===== config.mk =====
export PLATFORM = asap7
export DESIGN_NAME = serial_result_collector_flat
export DESIGN_NICKNAME = d
export VERILOG_FILES = /design/src/rtl/serial_result_collector_if.sv /design/src/rtl/serial_result_collector.sv /design/src/flat_wrapper.sv
export SDC_FILE = /design/constraint.sdc
export NUM_CORES = 1
export LEC_CHECK = 0
export CORE_MARGIN = 3
export CORE_UTILIZATION = 46
export CORNER = BC
export DETAILED_ROUTE_END_ITERATION = 8
export DONT_BUFFER_PORTS = 1
export SLEW_MARGIN = 20
export SYNTH_ARGS = -nofsm -noshare
export SYNTH_HDL_FRONTEND = slang
export SYNTH_SLANG_ARGS = --single-unit
export TNS_END_PERCENT = 30

===== constraint.sdc =====
# times in ps, capacitances in fF
create_clock -name clk -period 240 [get_ports clk]
set_input_delay 60 -clock clk [delete_from_list [all_inputs] [get_ports clk]]
set_output_delay 60 -clock clk [all_outputs]
set_load 2 [all_outputs]

===== src/rtl/serial_result_collector_if.sv =====
// serial_result_collector_if
//   Bundles the serial-input and result-output signals of the collector.
//   Ports (from the collector's point of view, modport slave):
//     sin, carry_in, bit_vld, frame_start  serial frame input
//     res_data[WIDTH:0], res_vld, res_rdy  parallel result handshake
//     clr_err, overflow, frame_err, busy   status / error flags
//   The master modport is the producer/consumer side.
interface serial_result_collector_if #(
  parameter int WIDTH = 4
) ();
  logic             sin;
  logic             carry_in;
  logic             bit_vld;
  logic             frame_start;
  logic [WIDTH:0]   res_data;
  logic             res_vld;
  logic             res_rdy;
  logic             clr_err;
  logic             overflow;
  logic             frame_err;
  logic             busy;

  modport master (
    output sin, carry_in, bit_vld, frame_start, res_rdy, clr_err,
    input  res_data, res_vld, overflow, frame_err, busy
  );

  modport slave (
    input  sin, carry_in, bit_vld, frame_start, res_rdy, clr_err,
    output res_data, res_vld, overflow, frame_err, busy
  );
endinterface


===== src/rtl/serial_result_collector.sv =====
// serial_result_collector
//   Collects an LSB-first sum bitstream plus the final carry from the
//   bit-serial adder and presents {carry, sum} on a valid/ready register.
//   Ports:
//     clk    rising-edge clock
//     rst    asynchronous active-low reset
//     io_bus serial_result_collector_if.slave (serial in, result out, flags)
//
//   state      | meaning
//   -----------+-------------------------------------------------------
//   ST_IDLE    | waiting for a bit qualified by frame_start
//   ST_COLLECT | frame in progress; r_cnt bits already shifted in
module serial_result_collector #(
  parameter int WIDTH = 4
) (
  input  logic                        clk,
  input  logic                        rst,
  serial_result_collector_if.slave    io_bus
);

  localparam int CW = $clog2(WIDTH);

  typedef enum logic {
    ST_IDLE    = 1'b0,
    ST_COLLECT = 1'b1
  } state_t;

  state_t           r_state;
  logic [CW-1:0]    r_cnt;
  logic [WIDTH-1:0] r_shreg;
  logic [WIDTH:0]   r_res_data;
  logic             r_res_vld;
  logic             r_overflow;
  logic             r_frame_err;

  state_t           w_state_nxt;
  logic [CW-1:0]    w_cnt_nxt;
  logic [WIDTH-1:0] w_shreg_nxt;
  logic [WIDTH-1:0] w_shifted;
  logic             w_frame_err;
  logic             w_complete;
  logic             w_res_load;
  logic             w_drop;

  assign w_shifted = {io_bus.sin, r_shreg[WIDTH-1:1]};

  always_ff @(posedge clk or negedge rst) begin
    if (!rst) begin
      r_state <= ST_IDLE;
      r_cnt   <= '0;
      r_shreg <= '0;
    end else begin
      r_state <= w_state_nxt;
      r_cnt   <= w_cnt_nxt;
      r_shreg <= w_shreg_nxt;
    end
  end

  always_comb begin
    w_state_nxt = r_state;
    w_cnt_nxt   = r_cnt;
    w_shreg_nxt = r_shreg;
    w_frame_err = 1'b0;
    w_complete  = 1'b0;
    case (r_state)
      ST_IDLE: begin
        if (io_bus.bit_vld) begin
          if (io_bus.frame_start) begin
            w_shreg_nxt = w_shifted;
            w_cnt_nxt   = CW'(1);
            w_state_nxt = ST_COLLECT;
          end else begin
            w_frame_err = 1'b1;
          end
        end
      end
      ST_COLLECT: begin
        if (io_bus.bit_vld) begin
          if (io_bus.frame_start) begin
            // Restart: older bits are discarded, this bit becomes bit 0.
            w_frame_err = 1'b1;
            w_shreg_nxt = {io_bus.sin, {(WIDTH-1){1'b0}}};
            w_cnt_nxt   = CW'(1);
          end else begin
            w_shreg_nxt = w_shifted;
            if (r_cnt == CW'(WIDTH-1)) begin
              w_complete  = 1'b1;
              w_cnt_nxt   = '0;
              w_state_nxt = ST_IDLE;
            end else begin
              w_cnt_nxt = r_cnt + CW'(1);
            end
          end
        end
      end
      default: begin
        w_state_nxt = ST_IDLE;
        w_cnt_nxt   = '0;
      end
    endcase
  end

  // A completed frame loads when the output slot is empty or being drained
  // in the same cycle; otherwise it is lost and flagged.
  assign w_res_load = w_complete && (!r_res_vld || io_bus.res_rdy);
  assign w_drop     = w_complete && r_res_vld && !io_bus.res_rdy;

  always_ff @(posedge clk or negedge rst) begin
    if (!rst) begin
      r_res_data  <= '0;
      r_res_vld   <= 1'b0;
      r_overflow  <= 1'b0;
      r_frame_err <= 1'b0;
    end else begin
      if (w_res_load) begin
        r_res_data <= {io_bus.carry_in, w_shifted};
      end
      r_res_vld   <= w_complete || (r_res_vld && !io_bus.res_rdy);
      // Set has priority over clear.
      r_overflow  <= w_drop || (r_overflow && !io_bus.clr_err);
      r_frame_err <= w_frame_err;
    end
  end

  assign io_bus.res_data  = r_res_data;
  assign io_bus.res_vld   = r_res_vld;
  assign io_bus.overflow  = r_overflow;
  assign io_bus.frame_err = r_frame_err;
  assign io_bus.busy      = (r_state == ST_COLLECT);

endmodule


===== src/flat_wrapper.sv =====
// flat-port wrapper written by rule: the top's interface ports become plain ports
module serial_result_collector_flat 
#(
  parameter int WIDTH = 4
)
  (clk, rst, io_bus_sin, io_bus_carry_in, io_bus_bit_vld, io_bus_frame_start, io_bus_res_rdy, io_bus_clr_err, io_bus_res_data, io_bus_res_vld, io_bus_overflow, io_bus_frame_err, io_bus_busy);
  serial_result_collector_if #(.WIDTH(WIDTH)) io_bus_i ();
  input  logic clk;
  input  logic rst;
  input wire logic [$bits(io_bus_i.sin)-1:0] io_bus_sin;
  input wire logic [$bits(io_bus_i.carry_in)-1:0] io_bus_carry_in;
  input wire logic [$bits(io_bus_i.bit_vld)-1:0] io_bus_bit_vld;
  input wire logic [$bits(io_bus_i.frame_start)-1:0] io_bus_frame_start;
  input wire logic [$bits(io_bus_i.res_rdy)-1:0] io_bus_res_rdy;
  input wire logic [$bits(io_bus_i.clr_err)-1:0] io_bus_clr_err;
  output wire logic [$bits(io_bus_i.res_data)-1:0] io_bus_res_data;
  output wire logic [$bits(io_bus_i.res_vld)-1:0] io_bus_res_vld;
  output wire logic [$bits(io_bus_i.overflow)-1:0] io_bus_overflow;
  output wire logic [$bits(io_bus_i.frame_err)-1:0] io_bus_frame_err;
  output wire logic [$bits(io_bus_i.busy)-1:0] io_bus_busy;
  assign io_bus_i.sin = io_bus_sin;
  assign io_bus_i.carry_in = io_bus_carry_in;
  assign io_bus_i.bit_vld = io_bus_bit_vld;
  assign io_bus_i.frame_start = io_bus_frame_start;
  assign io_bus_i.res_rdy = io_bus_res_rdy;
  assign io_bus_i.clr_err = io_bus_clr_err;
  assign io_bus_res_data = io_bus_i.res_data;
  assign io_bus_res_vld = io_bus_i.res_vld;
  assign io_bus_overflow = io_bus_i.overflow;
  assign io_bus_frame_err = io_bus_i.frame_err;
  assign io_bus_busy = io_bus_i.busy;
  serial_result_collector #(.WIDTH(WIDTH)) u_core (.clk(clk), .rst(rst), .io_bus(io_bus_i));
endmodule

**After elaboration in Yosys (flattened, before gate mapping)**

Index checks and enable logic that the tools add are counted.

- Bits in registers: 15
- Word-level logic and storage cells: 49
- Bits of input ports: 8
- Output and inout bits: 9

- Bitwise operators: 1
- Add/subtract/negate cells: 1
- Muxes and demuxes: 24
- Reduce and logical (&&, ||, !) cells: 12
- Eq/ne operators: 4

Operators by type and width:

| kind | count |
|---|---|
| 4-bit 2-to-1 mux | 3 |
| 1-bit 2-to-1 mux | 11 |
| 2-bit 2-to-1 mux | 5 |
| 4-bit case mux with 2 select lines | 1 |
| 2-bit inequality test (second input constant) | 3 |
| 1-bit logical AND | 5 |
| 1-bit case mux with 2 select lines | 2 |
| 2-bit case mux with 2 select lines | 1 |
| 1-bit logical NOT | 3 |
| 1-bit logical OR | 3 |
| 3-bit 2-to-1 mux | 1 |
| 3-bit AND reduction | 1 |
| 2-bit by 1-bit adder with 2-bit output (second input constant) | 1 |
| 2-bit == test (second input constant) | 1 |
| 1-bit NOT | 1 |

**Depth between registers and ports, before layout**

Gate-level depths: netlist of run 1.

- Depth after elaboration: 8
- Gate-level depth with buffers: 6

**Worst setup path before layout of run 1**

OpenSTA, ideal clock, no wires.

- Kind: input to register
- Start point: input port io_bus_frame_start
- End point: register u_core.r_res_vld, in the netlist u_core.io_bus.res_vld
- Library setup time: 14.8 ps
- Setup slack: 65.5 ps
- Data required time: 225.2 ps
- Arrival time: 159.7 ps
- Cell stages on the path: 5
- Path buffers: 2
- Cells stage by stage: BUFx3 -> OR5x1 -> BUFx6f -> INVx1 -> OR2x4

- Cells in the longest elaborated chain, start to end: 4

RTL lines:

| item | line | RTL |
|---|---|---|
| start, declared | flat_wrapper.sv:13 | `input wire logic [$bits(io_bus_i.frame_start)-1:0] io_bus_frame_start;` |
| 1-bit 2-to-1 mux | serial_result_collector.sv:79 | `if (io_bus.frame_start) begin` |
| 1-bit 2-to-1 mux | serial_result_collector.sv:78 | `if (io_bus.bit_vld) begin` |
| 1-bit 2-to-1 mux | serial_result_collector.sv:65 | `case (r_state)` |
| 1-bit logical OR | serial_result_collector.sv:118 | `r_res_vld <= w_complete \|\| (r_res_vld && !io_bus.res_rdy);` |
| end signal, assigned | serial_result_collector.sv:118 |  |
| end, declared | serial_result_collector.sv:32 | `logic r_res_vld;` |

No other way between the ends.
A chain may end at the register's enable or synchronous reset.

**Worst setup path after layout of run 1**

- Start point: register u_core.r_state, in the netlist u_core.io_bus.busy
- End point: output port io_bus_busy

RTL lines:

| item | line | RTL |
|---|---|---|
| start, declared | serial_result_collector.sv:28 | `state_t r_state;` |
| start signal, assigned | serial_result_collector.sv:53 | `r_state <= w_state_nxt;` |
| end, declared | flat_wrapper.sv:20 | `output wire logic [$bits(io_bus_i.busy)-1:0] io_bus_busy;` |

No word-level cell between the ends.

==> flow_summary.json, run 1 <==
{
  "fin_crit_sh_pct": 71.35,
  "clk_transition_reported_paths_ps": 19,
  "timing.final.max_slew_violations": 0,
  "worst_ir_drop_vdd_v": 0.006740,
  "synth_adder_area_share_pct": 0,
  "max_cap_check_violation_count": 0,
  "gr-max-usage-layer": "M2",
  "final_layout_size_suffix_gt1_share_pct": 23.17,
  "cp_slowest_cell": "DFFASRHQNx1",
  "drtAntennaViolNets": 0,
  "clock_tree_from_tritoncts": "built",
  "setup_viol_count_final": 0,
  "chipHeight_um": 10.74,
  "die-area_um2": 115.4,
  "synth_comb_area_leader": "compound AO/OA/AOI/OAI gates",
  "grt_start_max_net_pins": 15,
  "design.final.nets": 91,
  "die_w_um": 10.74,
  "timing.setup.critical_path_class": "reg -> out",
  "flow.area_growth_from_synthesis_pct": 14.08,
  "grt_overflow": 0,
  "synth_xor_xnor_area_share_pct": 1.549,
  "grt_first_pass_wirelength_um": 295,
  "grt_usage_pct": 2.085,
  "worstHoldPathType": "in -> async",
  "power.density_nw_per_um2": 26580,
  "totalWireLength_um": 189,
  "timing_worst_slew_pin_value_ps": 48.23,
  "critical_path_cell_count": 2,
  "cp-end-kind": "output pin",
  "place_hpwl_um": 155.5,
  "max_clock_freq_ghz": 5.839,
  "cts_buffers": 3,
  "synth-compound-area-share_pct": 22.25,
  "worst_hold_slack_ps": 8.224,
  "ctsRootBufferMaster": "BUFx2",
  "critPathBufInv": 2,
  "worstPathArrival_ps": 111,
  "io_pins": 17,
  "synth.yosys.warnings": 1,
  "grt.m3_usage_pct": 3.221,
  "static-leakage-power_nw": 4.929,
  "vias_per_cell": 5.053,
  "num_rows": 16,
  "yosysUniqueCellTypes": 23,
  "tns_ps": 0,
  "cts.sink_count": 14,
  "reg2reg_to": "u_core.io_bus.res_vld$_DFF_PN0_",
  "post-cts-setup-buffers": 0,
  "detailedRoute.firstPassIterationCount": 2,
  "gpl.final_weighted_congestion": 0.4620,
  "cts_repair_resize_count": 0,
  "final_core_util_pct": 58.19,
  "avgSynthCellArea_um2": 0.1500,
  "buffers_added_on_ports": 0,
  "post_synth_inst_count": 69,
  "worstPathMaxFanout": 9,
  "timing.rr.start": "u_core.r_cnt[0]$_DFFE_PN0P_",
  "outcome": "finished, final reports clean",
  "n_antenna_cell": 0,
  "cts-root-to-sink-buffers": 2,
  "wire_per_inst_um": 1.658,
  "globalRoutem4Util_pct": 1.594,
  "timing.reg2reg.setup_slack_ps": 78,
  "grtUsagem2_pct": 4.115,
  "num_vias": 576,
  "ctsHtreeMaxLevel": 1,
  "via_count_of_the_first_global_routing_pass": 569,
  "critPathTopFamily": "flip-flops",
  "start_util_pct": 51.01,
  "startpoint_type": "register",
  "hold_violations": 0,
  "post_route_skew_ps": 2.159,
  "initialDrtViolationCount": 14,
  "core_area_um2": 20.30,
  "worst_path_largest_cell_delay_ps": 44,
  "cts_hold_buffers": 0,
  "synth-seq-area-share_pct": 51.27,
  "ys_seq_elements": 14,
  "rsz0062_at_grt": "false",
  "finalWorstPathRequiredPeriod_ps": 171.3,
  "clkLatencyLatePin_ps": 31,
  "worst_ep_required_time_ps": 180,
  "netlist_area_um2": 10.35,
  "post_synth_and_or_nand_nor_area_fraction_pct": 13.52,
  "post-route-drc-count": 0,
  "max-slew-margin-rel_pct": 84.93,
  "path_cells": "BUFx3 > INVx1",
  "reg2reg_depth": 3
}
how the worst max path moves through the flow:
| stage | from | to | slack [ps] |
|---|---|---|---|
| after floorplan | io_bus_frame_start | u_core.io_bus.res_vld$_DFF_PN0_ | 66 |
| after global placement | io_bus_bit_vld | u_core.io_bus.res_vld$_DFF_PN0_ | 67 |
| after detailed placement | io_bus_bit_vld | u_core.io_bus.res_vld$_DFF_PN0_ | 65 |
| after CTS | u_core.io_bus.busy$_DFF_PN0_ | io_bus_busy | 68 |
| after global routing | u_core.io_bus.busy$_DFF_PN0_ | io_bus_busy | 63 |
| final | u_core.io_bus.busy$_DFF_PN0_ | io_bus_busy | 69 |
layout by cell type (no fill, tap or decap), drive strengths merged:
master	netlist	final
OAI21	2	2
BUF	5	5
AND3	1	1
OA21	7	7
AO21	4	4
OAI22	2	2
AO22	1	1
OR5	1	1
TIEHI	1	14
OR4	2	2
XOR2	1	1
AOI21	5	5
NAND2	2	2
OR3	2	2
NOR2	4	4
OR2	1	1
AND2	1	1
DFFASRHQN	14	14
INV	13	13
state kept, by name, summed over array words and instances, names as in the netlist:
signal                   cells
u_core.r_shreg               3
u_core.io_bus.res_vld        1
u_core.r_cnt                 2
u_core.io_bus.busy           1
u_core.io_bus.frame_err      1
u_core.io_bus.res_data       5
u_core.io_bus.overflow       1
worst reg2reg max path, stage delays in order (launching register included):
cell and delay, ps:
DFFASRHQNx1 52, OR5x1 53, INVx1 21, OR2x4 24
through the flow:
stage               area [um2]  setup slack [ps]  std cells  total power, mW
finish                   11.81             68.75        114           0.3139
global route             11.81             62.87        114           0.3280
CTS                      11.81             67.70        114           0.3177
detailed placement       11.42             65.19        110           0.2552
global placement         11.42             67.05        110           0.2549
floorplan                10.92             65.53         82           0.2487
metal layers:
layer	wire [um]	up-vias
M5	26	0
M2	66	303
M3	77	27
M6	0	0
M1	-	233
M4	19	13
M7	0	-
logic make-up after synthesis:
logic type,Yosys count
other,1
AO/OA/AOI/OAI,21
flip-flops,14
buffers and inverters,18
XOR/XNOR,1
AND/OR/NAND/NOR,14
where the power goes:
group	internal (mW)	switching [mW]	total (mW)
clock	0.0355	0.0285	0.0640
sequential	0.123	0.0238	0.146
combinational	0.0486	0.0548	0.103
cell type report:
type / count / area [um2]
tie cells: 14 / 0.6124
clock buffers: 4 / 0.3937
multi-input cells: 36 / 3.864
inverters: 13 / 0.6124
flip-flops and latches: 14 / 5.307
repair buffers: 1 / 0.08748
fillers: 109 / 8.486
well taps: 32 / 0.9331
Yosys cell counts:
library cell  count  area [um2]
DFFASRHQNx1      14       5.307
INVx1            12      0.5249
OA21x2            7      0.7144
AOI21x1           5      0.5832
AO21x1            4      0.3499
NOR2x1            3      0.2624
BUFx2             2      0.1458
BUFx6f            2      0.2916
NAND2x1           2      0.1750
OAI21x1           2      0.2333
OAI22x1           2      0.2916
OR3x1             2      0.1750
OR4x2             2      0.2333
AND2x2            1     0.08748
AND3x1            1     0.08748
AO22x1            1      0.1312
BUFx3             1     0.08748
INVx4             1     0.08748
NOR2x2            1      0.1458
OR2x4             1      0.1166
OR5x1             1      0.1166
TIEHIx1           1     0.04374
XOR2x2            1      0.1604
No activity file was read; power rests on OpenSTA's default activity.
==> run 2: changes to the inputs <==
Settings changed: ABC_AREA set to 1.
Clock period 240 ps to 174 ps, I/O delays scaled along.
==> run 2 against run 1 <==
Net effect: power increased by 39%; design area increased by 4.3%; clock skew decreased by 0.31 ps; sequential share of layout area decreased by 1.9 points; sequential power increased by 40%; setup slack got worse by 54 ps; via count increased by 6.3%; clock power decreased by 7.2%; global-route usage about the same; final cell count increased by 7.0%; register-to-register slack got worse by 50 ps; utilization decreased by 2.3 points; critical endpoint unchanged; largest power group unchanged.
==> flow_summary.json, run 2 <==
{
  "grt_overflow": 0,
  "grt_start_max_net_pins": 15,
  "totalWireLength_um": 193,
  "ys_top_cells_by_area": "DFFASRHQNx1 (49%), NOR2x1 (9.8%), AOI21x1 (7.6%)",
  "cp_slowest_cell": "DFFASRHQNx1",
  "num_vias": 612,
  "worstHoldPathType": "in -> reg",
  "cts.sink_count": 14,
  "timing.final.max_slew_violations": 0,
  "outcome": "finished, final reports clean",
  "reg2reg_to": "u_core.io_bus.overflow$_DFF_PN0_",
  "gpl.final_weighted_congestion": 0.4634,
  "synth.yosys.warnings": 1,
  "timing_worst_slew_pin_value_ps": 53.22,
  "worst_ep_required_time_ps": 131,
  "reg2reg_depth": 5,
  "avgSynthCellArea_um2": 0.1474,
  "vias_per_cell": 5.016,
  "flow.area_growth_from_synthesis_pct": 14.50,
  "startpoint_type": "register",
  "design.final.nets": 98,
  "timing.setup.critical_path_class": "reg -> out",
  "cts-root-to-sink-buffers": 2,
  "cts_repair_resize_count": 0,
  "max_cap_check_violation_count": 0,
  "timing.reg2reg.setup_slack_ps": 28,
  "worstHoldPathCells": 1,
  "ys_seq_elements": 14,
  "critPathTopFamily": "flip-flops",
  "path_cells": "INVx1",
  "ctsHtreeMaxLevel": 1,
  "worstPathArrival_ps": 116,
  "max-slew-margin-rel_pct": 83.37,
  "synth_async_sr_flop_share_pct": 100.0,
  "drtAntennaViolNets": 0,
  "power.density_nw_per_um2": 35420,
  "cp-end-kind": "output pin",
  "via_count_of_the_first_global_routing_pass": 601,
  "fillCellCount": 126,
  "largest_register_ff_count": 5,
  "timing.rr.start": "u_core.io_bus.busy$_DFF_PN0_",
  "netlist_area_um2": 10.76,
  "most_area_hungry_cell_type_in_the_yosys_netlist": "DFFASRHQNx1",
  "io_pins": 17,
  "initialDrtViolationCount": 7,
  "critPathBufInv": 1,
  "wire_per_inst_um": 1.582,
  "chipHeight_um": 10.84,
  "netlist.area_leader.share_pct": 49.32,
  "synth-seq-area-share_pct": 49.32,
  "num_rows": 17,
  "setup_viol_count_final": 0,
  "worstPathMaxFanout": 6,
  "synth_commonest_cells": "DFFASRHQNx1 (14), INVx1 (14), NOR2x1 (12), AOI21x1 (7), INVx2 (4)",
  "gr-max-usage-layer": "M2",
  "final_layout_size_suffix_gt1_share_pct": 18.18,
  "clk_transition_reported_paths_ps": 17,
  "grtUsagem2_pct": 3.888,
  "place_hpwl_um": 161.8,
  "fin_crit_sh_pct": 91.78,
  "post-route-drc-count": 0,
  "hold-path-endpoint": "u_core.io_bus.overflow$_DFF_PN0_",
  "post_synth_inst_count": 73,
  "grt_first_pass_wirelength_um": 307,
  "worst_ir_drop_vdd_v": 0.008686,
  "post_route_skew_ps": 1.845,
  "start_util_pct": 48.78,
  "core_area_um2": 22.06,
  "grt.m3_usage_pct": 3.351,
  "dp_cells": 118,
  "final_cell_mix": "INVx1 (14), DFFASRHQNx1 (14), TIEHIx1 (14), NOR2x1 (12), AOI21x1 (7)",
  "n_antenna_cell": 0,
  "cts_buffers": 3,
  "yosysUniqueCellTypes": 21,
  "detailedRoute.firstPassIterationCount": 2,
  "finalWorstPathRequiredPeriod_ps": 159.7,
  "clkLatencyLatePin_ps": 30,
  "rsz0062_at_grt": "false",
  "static-leakage-power_nw": 4.801,
  "final-instance-count-excl-fill": 122,
  "buffers_added_on_ports": 0,
  "tns_ps": 0,
  "worstHoldStart": "io_bus_clr_err",
  "ys_dominant_reg_cell": "DFFASRHQNx1",
  "clock_tree_from_tritoncts": "built",
  "ctsRootBufferMaster": "BUFx2",
  "hold_violations": 0,
  "grt_usage_pct": 2.089,
  "die_w_um": 10.84,
  "die-area_um2": 117.4,
  "globalRoutem4Util_pct": 1.785,
  "max_clock_freq_ghz": 6.262,
  "worst_path_largest_cell_delay_ps": 64
}
[run 2: cell count changes in the layout (fill, tap and decap cells not counted), sizes merged, moves of 2 or more]
cell,delta
NAND3,+2
NOR2,+10
INV,+5
AOI21,+2
AO21,-3
OR3,-2
OA21,-5
OR4,-2
[run 2: timing repair]
action                    in CTS  in global routing
hold buffers                   1                  0
hold endpoints to repair      14                  0
setup buffers                  0                  0
[run 2: worst max path at each step]
| stage | startpoint | endpoint | slack [ps] | cells past startpoint |
|---|---|---|---|---|
| 2_1_floorplan | u_core.r_cnt[0]$_DFFE_PN0P_ | u_core.io_bus.overflow$_DFF_PN0_ | 44 | 5 |
| 3_3_place_gp | u_core.io_bus.busy$_DFF_PN0_ | u_core.io_bus.overflow$_DFF_PN0_ | 33 | 5 |
| 3_5_place_dp | u_core.io_bus.busy$_DFF_PN0_ | u_core.io_bus.overflow$_DFF_PN0_ | 32 | 5 |
| 4_1_cts | u_core.io_bus.busy$_DFF_PN0_ | io_bus_busy | 12 | 1 |
| 5_1_grt | u_core.io_bus.busy$_DFF_PN0_ | io_bus_busy | 9 | 1 |
| 6_report | u_core.io_bus.busy$_DFF_PN0_ | io_bus_busy | 14 | 1 |
[run 2: layer usage]
layer	up-vias	share of wire [%]	routed length, um
M7	-	0	0
M6	0	0	0
M5	0	8.8	17
M4	13	16	30
M3	39	42	81
M2	326	33	63
M1	234	-	-
[run 2: cell type report]
cell class	instances	area, um2	area share [%]
Inverter	18	0.8456	6.864
Tie cell	14	0.6124	4.970
Sequential cell	14	5.307	43.08
Timing Repair Buffer	1	0.07290	0.5917
Clock buffer	3	0.2187	1.775
Tap cell	34	0.9914	8.047
Multi-Input combinational cell	38	4.272	34.67
[run 2: kinds of logic (layout without fill, tap and decap cells)]
kind of cell           Yosys count  count (layout)  synth area share (%)
XOR/XNOR                         1               1                 1.491
other                            1              14                0.4065
flip-flops                      14              14                 49.32
AO/OA/AOI/OAI                   14              14                 15.18
buffers and inverters           20              22                 10.57
AND/OR/NAND/NOR                 23              23                 23.04
[run 2: power breakdown]
group | switching, mW | total [mW] | internal, mW
Combinational | 0.112 | 0.172 | 0.0596
Sequential | 0.0296 | 0.205 | 0.176
Clock | 0.0360 | 0.0594 | 0.0234
[run 2: per-stage QoR]
step           area [um2]  utilization, %  hold WS [ps]  power (mW)  setup WS (ps)
2_1_floorplan       11.33               -         26.60      0.3743          44.48
3_3_place_gp        12.03           54.53         27.12      0.3815          33.18
3_5_place_dp        12.03           54.53         27.15      0.3823          31.82
4_1_cts             12.32           55.85         4.374      0.4429          12.22
5_1_grt             12.32           55.85         2.927      0.4574          8.906
6_report            12.32           55.85         5.124      0.4363          14.30
==> run 3: changes to the inputs <==
Settings changed: GPL_ROUTABILITY_DRIVEN set to 0, SETUP_SLACK_MARGIN set to 20.0.
==> run 3 against run 2 <==
Net effect: clock power barely moved; global-route usage is 0.097 points higher; via count grew 0.98%; final cell count rose by 1.6%; register-to-register slack improved by 4 ps; highest routed layer unchanged; count of clock-buffer cells in the layout unchanged; largest cell class unchanged; critical path type is now reg -> reg; first-iteration DRC count increased by 14%; design area grew 1.4%.
==> flow_summary.json, run 3 (synthesized netlist as in run 2, its figures left out) <==
{
  "n_antenna_cell": 0,
  "ctsRootBufferMaster": "BUFx2",
  "cp-end-kind": "register",
  "fin_crit_sh_pct": 81.67,
  "ctsHtreeMaxLevel": 1,
  "cts.sink_count": 14,
  "rsz0062_at_grt": "false",
  "highest-signal-layer": "M5",
  "timing.setup.critical_path_class": "reg -> reg",
  "finish.instance_area_um2": 12.50,
  "clock_tree_from_tritoncts": "built",
  "start_util_pct": 48.78,
  "placed_cell_area_um2": 12.03,
  "worstPathArrival_ps": 159,
  "final_layout_size_suffix_gt1_share_pct": 20.00,
  "worst_ir_drop_vdd_v": 0.008721,
  "tns_ps": 0,
  "die_w_um": 10.84,
  "grt_usage_pct": 2.186,
  "num_rows": 17,
  "m4_wirelength_um": 30,
  "detailedRoute.firstPassIterationCount": 2,
  "drtAntennaViolNets": 0,
  "place_hpwl_um": 161.8,
  "die-area_um2": 117.4,
  "post-route-drc-count": 0,
  "grt_overflow": 0,
  "flow.area_growth_from_synthesis_pct": 16.13,
  "buffers_added_on_ports": 0,
  "outcome": "finished, final reports clean",
  "io_pins": 17,
  "worst_path_largest_cell_delay_ps": 57,
  "m2Wirelength_um": 62,
  "num_vias": 618,
  "path_cells": "INVx2 > NAND3x1 > NOR2x2 > INVx2 > OAI22x1",
  "grt_start_max_net_pins": 15,
  "timing_worst_slew_pin_value_ps": 47.41,
  "max_cap_check_violation_count": 0,
  "startpoint_type": "register",
  "setup_viol_count_final": 0,
  "worst_ep_required_time_ps": 191,
  "static-leakage-power_nw": 4.947,
  "timing.final.max_slew_violations": 0,
  "cp_slowest_cell": "DFFASRHQNx1",
  "wire_per_inst_um": 1.621,
  "totalWireLength_um": 201,
  "max-slew-margin-rel_pct": 85.19,
  "max_clock_freq_ghz": 7.037,
  "crit_path_frequent_cell": "INVx2",
  "initialDrtViolationCount": 8,
  "final_cell_mix": "INVx1 (14), DFFASRHQNx1 (14), TIEHIx1 (14), NOR2x1 (12), AOI21x1 (7)",
  "m3RoutedLength_um": 91,
  "chipHeight_um": 10.84,
  "post_route_skew_ps": 1.885,
  "cts-root-to-sink-buffers": 2,
  "power.density_nw_per_um2": 35850,
  "worstHoldPathType": "in -> reg",
  "finalWorstPathRequiredPeriod_ps": 142.1,
  "clk_transition_reported_paths_ps": 17,
  "clkLatencyLatePin_ps": 30,
  "fillCellCount": 130,
  "hold_violations": 0,
  "vias_per_cell": 4.984,
  "design.final.nets": 100,
  "worstPathMaxFanout": 7,
  "ff_latch_area_um2": 5.307,
  "core_area_um2": 22.06,
  "largest_register_ff_count": 5,
  "cts_buffers": 3,
  "via_count_of_the_first_global_routing_pass": 620,
  "grt_first_pass_wirelength_um": 320,
  "multi_input_combinational_cell_area_um2": 4.272
}
## run 3: changes by cell type in the layout (fill, tap and decap cells not counted), sizes merged
| cell | delta |
|---|---|
| BUF | +2 |
## run 3: path summary, 6_finish.rpt
path	start	end	slack [ps]	cells past startpoint
setup / recovery	u_core.r_cnt[0]$_DFFE_PN0P_	u_core.io_bus.overflow$_DFF_PN0_	32	5
hold / removal	io_bus_clr_err	u_core.io_bus.overflow$_DFF_PN0_	5	1
setup reg to reg	u_core.r_cnt[0]$_DFFE_PN0P_	u_core.io_bus.overflow$_DFF_PN0_	32	5
hold reg to reg	u_core.io_bus.overflow$_DFF_PN0_	u_core.io_bus.overflow$_DFF_PN0_	39	1
max in group asynchronous	rst	u_core.io_bus.res_data[0]$_DFFE_PN0P_	148	1
min in group asynchronous	rst	u_core.io_bus.frame_err$_DFF_PN0_	14	1
## run 3: cell type report
class                      count  area share [%]
sequential                    14           42.47
multi-input combinational     38           34.19
tap                           34           7.935
inverter                      18           6.768
tie                           14           4.901
timing repair buffer           3           1.984
clock buffer                   3           1.750
## run 3: routing by layer
metal | vias to the layer above | global-route usage, %
M7 | - | 0
M3 | 40 | 3.776
M1 | 238 | -
M5 | 0 | 1.433
M6 | 0 | 0
M4 | 13 | 1.785
M2 | 327 | 3.888
## run 3: what timing repair did
action,in CTS,in global routing
hold buffers,1,0
setup buffers,2,0
endpoints found under the hold margin,14,0
resized for setup,0,0
setup endpoints to repair,1,0
## run 3: power by group
group	total, mW	internal (mW)	switching (mW)
clock network	0.0596	0.0234	0.0362
registers	0.199	0.176	0.0236
logic	0.189	0.0676	0.121
## run 3: per-stage QoR
stage / setup slack (ps) / std cells / hold slack, ps / util [%] / total power [mW]
after floorplan: 44.48 / 86 / 26.60 / - / 0.3743
after global placement: 33.18 / 118 / 27.12 / 54.53 / 0.3815
after detailed placement: 31.82 / 118 / 27.15 / 54.53 / 0.3823
after CTS: 33.82 / 124 / 4.374 / 56.64 / 0.4529
after global routing: 27.39 / 124 / 2.927 / 56.64 / 0.4684
final: 31.89 / 124 / 5.038 / 56.64 / 0.4480
## run 3: worst max-delay path, delay by kind of cell (launching register included)
kind | cells | cell delay [ps]
DFF | 1 | 57
and+or+nand+nor | 2 | 36
buffers and inverters | 2 | 24
AOI/OAI and AO/OA | 1 | 10
